<file path="src/rtl/cfg_loader_pkg.sv">
// Package: cfg_loader_pkg
//   Shared types and constants for the configuration chain loader.
//   state_e    : loader FSM states (VERIFY/ERR exist only when CFG_READBACK_EN is defined)
//   CRC16_POLY : CRC-16/CCITT polynomial used by the readback check
//   CRC16_INIT : CRC register seed
package cfg_loader_pkg;

   typedef enum logic [2:0] {
      ST_IDLE,
      ST_FETCH,
      ST_SHIFT,
`ifdef CFG_READBACK_EN
      ST_VERIFY,
      ST_ERR,
`endif
      ST_DONE
   } state_e;

   localparam logic [15:0] CRC16_POLY = 16'h1021;
   localparam logic [15:0] CRC16_INIT = 16'hFFFF;

endpackage

</file>
<file path="src/rtl/cfg_crc16.sv">
// Module: cfg_crc16
//   Serial (1 bit per enabled cycle) CRC-16, MSB-first feedback.
//   clk  in  block clock
//   rst  in  asynchronous active-low reset (register returns to CRC16_INIT)
//   clr  in  synchronous reseed to CRC16_INIT (has priority over en)
//   en   in  fold din into the CRC this cycle
//   din  in  serial data bit
//   crc  out current CRC register
module cfg_crc16
   import cfg_loader_pkg::*;
(
   input  logic        clk,
   input  logic        rst,
   input  logic        clr,
   input  logic        en,
   input  logic        din,
   output logic [15:0] crc
);

   logic [15:0] crc_q, crc_d;
   logic        fb;

   always_comb begin
      fb    = crc_q[15] ^ din;
      crc_d = crc_q;
      if (clr) begin
         crc_d = CRC16_INIT;
      end else if (en) begin
         crc_d = {crc_q[14:0], 1'b0} ^ (fb ? CRC16_POLY : 16'h0000);
      end
   end

   always_ff @(posedge clk or negedge rst) begin
      if (!rst) crc_q <= CRC16_INIT;
      else      crc_q <= crc_d;
   end

   assign crc = crc_q;

endmodule

</file>
<file path="src/rtl/cfg_chain_loader.sv">
// Module: cfg_chain_loader
//   Loads CHAIN_LEN bits from a valid/ready word stream into a serial
//   configuration chain using a divided, registered prog_clk.
//   Build option: define CFG_READBACK_EN to add a VERIFY pass that recirculates
//   the chain (prog_in = prog_out) and compares CRC-16 of sent vs returned bits.
//   Ports:
//     clk, rst (async active-low)      block clock / reset
//     start                            begin a load (IDLE/DONE/ERR only)
//     s_valid, s_data, s_ready         config word stream, bit 0 shifted first
//     prog_clk, prog_en, prog_in       chain drive
//     prog_out                         chain tail return
//     busy, done, error                status levels
module cfg_chain_loader
   import cfg_loader_pkg::*;
#(
   parameter int unsigned CHAIN_LEN = 1024,
   parameter int unsigned WORD_W    = 8,
   parameter int unsigned DIV       = 2
) (
   input  logic              clk,
   input  logic              rst,
   input  logic              start,
   input  logic              s_valid,
   input  logic [WORD_W-1:0] s_data,
   output logic              s_ready,
   output logic              prog_clk,
   output logic              prog_en,
   output logic              prog_in,
   input  logic              prog_out,
   output logic              busy,
   output logic              done,
   output logic              error
);

   localparam int unsigned BCW = $clog2(CHAIN_LEN + 1);
   localparam int unsigned DCW = (DIV > 1) ? $clog2(DIV) : 1;
   localparam int unsigned WIW = (WORD_W > 1) ? $clog2(WORD_W) : 1;
   localparam logic [BCW-1:0] BIT_LAST = BCW'(CHAIN_LEN);
   localparam logic [DCW-1:0] DIV_LAST = DCW'(DIV - 1);
   localparam logic [WIW-1:0] IDX_LAST = WIW'(WORD_W - 1);

   state_e            state_q, state_d;
   logic [WORD_W-1:0] word_q, word_d;
   logic [WIW-1:0]    bit_idx_q, bit_idx_d, bit_idx_inc;
   logic [BCW-1:0]    bit_cnt_q, bit_cnt_d, bit_cnt_inc;
   logic [DCW-1:0]    div_cnt_q, div_cnt_d;
   logic              prog_clk_q, prog_clk_d;
   logic              prog_en_q, prog_en_d;
   logic              prog_in_q, prog_in_d;
   logic              s_ready_q, s_ready_d;
   logic              busy_q, busy_d;
   logic              done_q, done_d;
   logic              error_q, error_d;
   logic              launch, shifting, fall;

`ifdef CFG_READBACK_EN
   logic        rise;
   logic [15:0] crc_tx, crc_rb;

   assign shifting = (state_q == ST_SHIFT) || (state_q == ST_VERIFY);
   assign launch   = start && ((state_q == ST_IDLE) || (state_q == ST_DONE) || (state_q == ST_ERR));
   assign rise     = shifting && !prog_clk_q && (div_cnt_q == DIV_LAST);

   // Sent bits are folded at each rise; returned bits are sampled on the
   // clk cycle before each verify rise.
   cfg_crc16 u_crc_tx (
      .clk (clk), .rst (rst), .clr (launch),
      .en  (rise && (state_q == ST_SHIFT)), .din (prog_in_q), .crc (crc_tx)
   );
   cfg_crc16 u_crc_rb (
      .clk (clk), .rst (rst), .clr (launch),
      .en  (rise && (state_q == ST_VERIFY)), .din (prog_out), .crc (crc_rb)
   );
`else
   logic unused_prog_out;

   assign unused_prog_out = prog_out;
   assign shifting        = (state_q == ST_SHIFT);
   assign launch          = start && ((state_q == ST_IDLE) || (state_q == ST_DONE));
`endif

   assign fall = shifting && prog_clk_q && (div_cnt_q == DIV_LAST);

   always_comb begin
      state_d     = state_q;
      word_d      = word_q;
      bit_idx_d   = bit_idx_q;
      bit_cnt_d   = bit_cnt_q;
      div_cnt_d   = div_cnt_q;
      prog_clk_d  = prog_clk_q;
      prog_en_d   = prog_en_q;
      prog_in_d   = prog_in_q;
      s_ready_d   = s_ready_q;
      busy_d      = busy_q;
      done_d      = done_q;
      error_d     = error_q;
      bit_cnt_inc = bit_cnt_q + 1'b1;
      bit_idx_inc = bit_idx_q + 1'b1;

      // Free-running divider while shifting; each bit is DIV low + DIV high.
      if (shifting) begin
         if (div_cnt_q == DIV_LAST) begin
            div_cnt_d  = '0;
            prog_clk_d = ~prog_clk_q;
         end else begin
            div_cnt_d = div_cnt_q + 1'b1;
         end
      end

      if (launch) begin
         state_d    = ST_FETCH;
         s_ready_d  = 1'b1;
         prog_en_d  = 1'b1;
         busy_d     = 1'b1;
         done_d     = 1'b0;
         error_d    = 1'b0;
         bit_cnt_d  = '0;
         div_cnt_d  = '0;
         prog_clk_d = 1'b0;
      end

      unique case (state_q)
         ST_FETCH: begin
            // Divider is frozen here, so a starved stream holds prog_clk low.
            if (s_valid && s_ready_q) begin
               word_d    = s_data;
               prog_in_d = s_data[0];
               bit_idx_d = '0;
               s_ready_d = 1'b0;
               state_d   = ST_SHIFT;
            end
         end
         ST_SHIFT: begin
            // Next bit is presented on the same edge prog_clk falls.
            if (fall) begin
               bit_cnt_d = bit_cnt_inc;
               if (bit_cnt_inc == BIT_LAST) begin
`ifdef CFG_READBACK_EN
                  state_d   = ST_VERIFY;
                  bit_cnt_d = '0;
                  prog_in_d = prog_out;
`else
                  state_d   = ST_DONE;
                  prog_en_d = 1'b0;
                  busy_d    = 1'b0;
                  done_d    = 1'b1;
`endif
               end else if (bit_idx_q == IDX_LAST) begin
                  state_d   = ST_FETCH;
                  s_ready_d = 1'b1;
               end else begin
                  bit_idx_d = bit_idx_inc;
                  prog_in_d = word_q[bit_idx_inc];
               end
            end
         end
`ifdef CFG_READBACK_EN
         ST_VERIFY: begin
            if (fall) begin
               bit_cnt_d = bit_cnt_inc;
               if (bit_cnt_inc == BIT_LAST) begin
                  prog_en_d = 1'b0;
                  busy_d    = 1'b0;
                  if (crc_tx == crc_rb) begin
                     state_d = ST_DONE;
                     done_d  = 1'b1;
                  end else begin
                     state_d = ST_ERR;
                     error_d = 1'b1;
                  end
               end else begin
                  prog_in_d = prog_out;
               end
            end
         end
`endif
         default: ;
      endcase
   end

   always_ff @(posedge clk or negedge rst) begin
      if (!rst) begin
         state_q    <= ST_IDLE;
         word_q     <= '0;
         bit_idx_q  <= '0;
         bit_cnt_q  <= '0;
         div_cnt_q  <= '0;
         prog_clk_q <= 1'b0;
         prog_en_q  <= 1'b0;
         prog_in_q  <= 1'b0;
         s_ready_q  <= 1'b0;
         busy_q     <= 1'b0;
         done_q     <= 1'b0;
         error_q    <= 1'b0;
      end else begin
         state_q    <= state_d;
         word_q     <= word_d;
         bit_idx_q  <= bit_idx_d;
         bit_cnt_q  <= bit_cnt_d;
         div_cnt_q  <= div_cnt_d;
         prog_clk_q <= prog_clk_d;
         prog_en_q  <= prog_en_d;
         prog_in_q  <= prog_in_d;
         s_ready_q  <= s_ready_d;
         busy_q     <= busy_d;
         done_q     <= done_d;
         error_q    <= error_d;
      end
   end

   assign s_ready  = s_ready_q;
   assign prog_clk = prog_clk_q;
   assign prog_en  = prog_en_q;
   assign prog_in  = prog_in_q;
   assign busy     = busy_q;
   assign done     = done_q;
   assign error    = error_q;

endmodule

</file>
<file path="config.mk">
export PLATFORM = asap7
export DESIGN_NAME = cfg_chain_loader
export DESIGN_NICKNAME = d
export VERILOG_FILES = /design/src/rtl/cfg_loader_pkg.sv /design/src/rtl/cfg_crc16.sv /design/src/rtl/cfg_chain_loader.sv
export SDC_FILE = /design/constraint.sdc
export NUM_CORES = 1
export LEC_CHECK = 0
export ABC_AREA = 1
export BUFFER_PORTS_ARGS = -buffer_cell BUFx2_ASAP7_75t_R
export CORE_ASPECT_RATIO = 1.2
export CORE_MARGIN = 1
export CORE_UTILIZATION = 45
export CORNER = TC
export CTS_CLUSTER_DIAMETER = 40
export DETAILED_ROUTE_END_ITERATION = 6
export PLACE_DENSITY = 0.65
export SLEW_MARGIN = 20
export SYNTH_ARGS = -nofsm -noshare
export SYNTH_HDL_FRONTEND = slang
export SYNTH_SLANG_ARGS = --single-unit
</file>
<file path="constraint.sdc">
# times in ps, capacitances in fF
create_clock -name clk -period 420 [get_ports clk]
set_input_delay 21 -clock clk [delete_from_list [all_inputs] [get_ports clk]]
set_output_delay 21 -clock clk [all_outputs]
set_load 5 [all_outputs]
</file>
==> impl_metrics.json <==
{
  "status": "complete, no violations",
  "postCtsSetupBuffers": 0,
  "fin_area_um2": 31.9,
  "drive_above_1_share_pct": 27.8,
  "first_iter_violations": 31,
  "cts_max_path_buffers": 2,
  "drc": 0,
  "p_per_area_nw_per_um2": 9590,
  "design.die.area_um2": 94.8,
  "synth.avg_cell_area_um2": 0.142,
  "path_cells": "INVx3 > NOR2x2 > AND2x2 > NAND2x2 > NAND2x1 > OA21x2 > OAI22x1",
  "end_kind": "flip-flop",
  "core_um2": 58.8,
  "worstMarginPinSlew_ps": 136,
  "placed_area_um2": 30.3,
  "m4_wirelength_um": 21,
  "wl_m3_um": 242,
  "use_m4_pct": 2.19,
  "synth_ff_type": "DFFASRHQNx1",
  "use_m3_pct": 13.8,
  "fin_crit_ps": 275,
  "multi_input_area_um2": 12.6,
  "num-fill-cells": 343,
  "drv_cap": 0,
  "path_class": "reg2reg",
  "placementRows": 31,
  "routed_wirelength_um": 430,
  "cts.sinks": 31,
  "grt.total_usage_pct": 6.23,
  "wl_m2_um": 151,
  "postSynthCellCount": 189,
  "fin_nets": 260,
  "start_util_pct": 45.8,
  "cts_tree": "built",
  "crit_fanout": 15,
  "ir_drop_v": 0.00215,
  "finalSetupTns_ps": 0,
  "io_buffer_count": 17,
  "ant_nets": 0,
  "final_cells": 310,
  "worstHoldPathType": "in2reg",
  "setup_viol": 0,
  "synth_area_um2": 26.9,
  "fin_worst_hold_slack_ps": 3.51,
  "routabilityCongestion": 0.509,
  "routed-via-count": 1706,
  "fmax_ghz": 3.64,
  "die_w_um": 9.06,
  "path_delay_family": "simple AND/OR/NAND/NOR gates",
  "top_usage_layer": "M3",
  "final_hold_viol_count": 0,
  "leakage_nw": 20.7,
  "crit_arrival_ps": 305,
  "num_antenna_cells": 0,
  "dp_hpwl_um": 318,
  "firstDrtPassIters": 3,
  "worstSkewPairLatency_ps": 51,
  "register_area_um2": 11.8,
  "fin_skew_ps": 4.60,
  "ys_ff_latch": 31,
  "pin_count": 20,
  "startpoint_type": "flip-flop",
  "async_flop_share_pct": 100,
  "synth_seq_area_share_pct": 43.7,
  "h-tree-depth": 2,
  "final_max_slew_viol_count": 0,
  "yosys_warnings": 1,
  "slowest_delay_ps": 68,
  "period_share_pct": 65.4,
  "m2_usage_pct": 12.1,
  "overflow": 0,
  "dpl.cell_count": 292,
  "clkTransAtPathRegs_ps": 30,
  "cp_slowest_cell": "DFFASRHQNx1",
  "area_growth_pct": 18.4,
  "grt_pass1_wl_um": 758,
  "ys_types": 30,
  "grt_max_degree": 32,
  "root_buffer": "BUFx2",
  "cts-buffers-inserted": 5,
  "postCtsHoldBufs": 9,
  "worst-path-buf-inv": 1,
  "wl_per_cell_um": 1.39,
  "avgViaCountPerCell": 5.50,
  "die_height_um": 10.5,
  "slew_headroom_pct": 57.4,
  "required_ps": 451,
  "rsz0062_at_grt": "no",
  "grt_pass1_vias": 1806,
  "cts_resized": 0
}
## Yosys cell counts, types with 4 or more instances
cell	number	share of area [%]
AOI21x1	5	2.2
OAI21x1	13	5.6
NAND2x2	6	3.3
INVx1	25	4.1
OA21x2	6	2.3
NAND2x1	16	5.2
AO32x1	4	1.7
NOR2x1	21	6.8
BUFx6f	4	2.2
NOR3x1	4	2.4
AND2x2	7	2.3
AO21x1	18	5.9
DFFASRHQNx1	31	44
## cell type report
type | count | share of cell area (%)
flip-flops and latches | 31 | 36.9
clock buffers | 8 | 2.47
inverters | 31 | 4.81
multi-input cells | 119 | 39.6
tie cells | 32 | 4.39
well taps | 62 | 5.68
repair buffers | 27 | 6.18
## cells in the final DEF (no fill, tap or decap), types with 3 or more instances in the layout
cell / n
OA21x2: 6
NOR2x2: 3
AO32x1: 4
AND3x1: 3
AO21x1: 18
BUFx2: 33
NAND2x2: 6
TIEHIx1: 31
NOR3x1: 4
OAI21x1: 13
NAND3x1: 3
NAND2x1: 16
DFFASRHQNx1: 31
INVx2: 3
OA22x2: 3
INVx1: 25
NOR2x1: 21
AND2x2: 7
AOI21x1: 5
## state kept, by name, summed over array words and instances (netlist names)
register   flops
bit_idx_q      3
state_q        2
prog_en        1
div_cnt_q      1
word_q         8
done           1
prog_in        1
prog_clk       1
busy           1
bit_cnt_q     11
s_ready        1
## stage by stage
step                      worst slack [ps]  util (%)  power (mW)
after detailed placement               144      51.6       0.248
after floorplan                        184         -       0.238
after CTS                              144      54.1       0.308
after global routing                   134      54.2       0.319
after global placement                 145      51.6       0.247
final                                  145      54.2       0.306
## report_power, final
part / switching [mW] / leakage, nW / internal, mW
Sequential: 0.0200 / 4.90 / 0.0964
Clock: 0.0290 / 0.887 / 0.0302
Combinational: 0.0767 / 14.9 / 0.0532
Total: 0.126 / 20.7 / 0.180
## layer usage
| metal | vias to the layer above | share of wire [%] |
|---|---|---|
| M5 | 0 | 3.7 |
| M7 | - | 0 |
| M2 | 958 | 35 |
| M3 | 41 | 56 |
| M4 | 17 | 4.9 |
| M1 | 690 | - |
| M6 | 0 | 0 |
## worst reg2reg max path: cells and delay by family, from the launching register on
kind	cells	stage delay, ps
AND/OR/NAND/NOR	4	123
buffers and inverters	1	20
flip-flops	1	68
AO/OA/AOI/OAI	2	43
## kinds of logic (layout without fill, tap and decap cells)
family / count (synthesis) / count (layout) / share of synthesized area [%]
AOI/OAI and AO/OA: 52 / 52 / 20.8
other: 2 / 32 / 0.325
and+or+nand+nor: 67 / 67 / 26.1
DFF: 31 / 31 / 43.7
buffers and inverters: 37 / 66 / 9.11
## final timing paths
path                               from             to  slack [ps]  depth (start not counted)
hold / removal                s_data[6]      word_q[6]           4                          3
setup reg to reg             state_q[0]  bit_cnt_q[10]         145                          7
hold reg to reg            bit_idx_q[2]   bit_idx_q[2]          56                          1
max in group asynchronous           rst        s_ready         384                          2
min in group asynchronous           rst      word_q[5]           4                          2
setup / recovery             state_q[0]  bit_cnt_q[10]         145                          7
No activity file was read; power rests on OpenSTA's default activity.
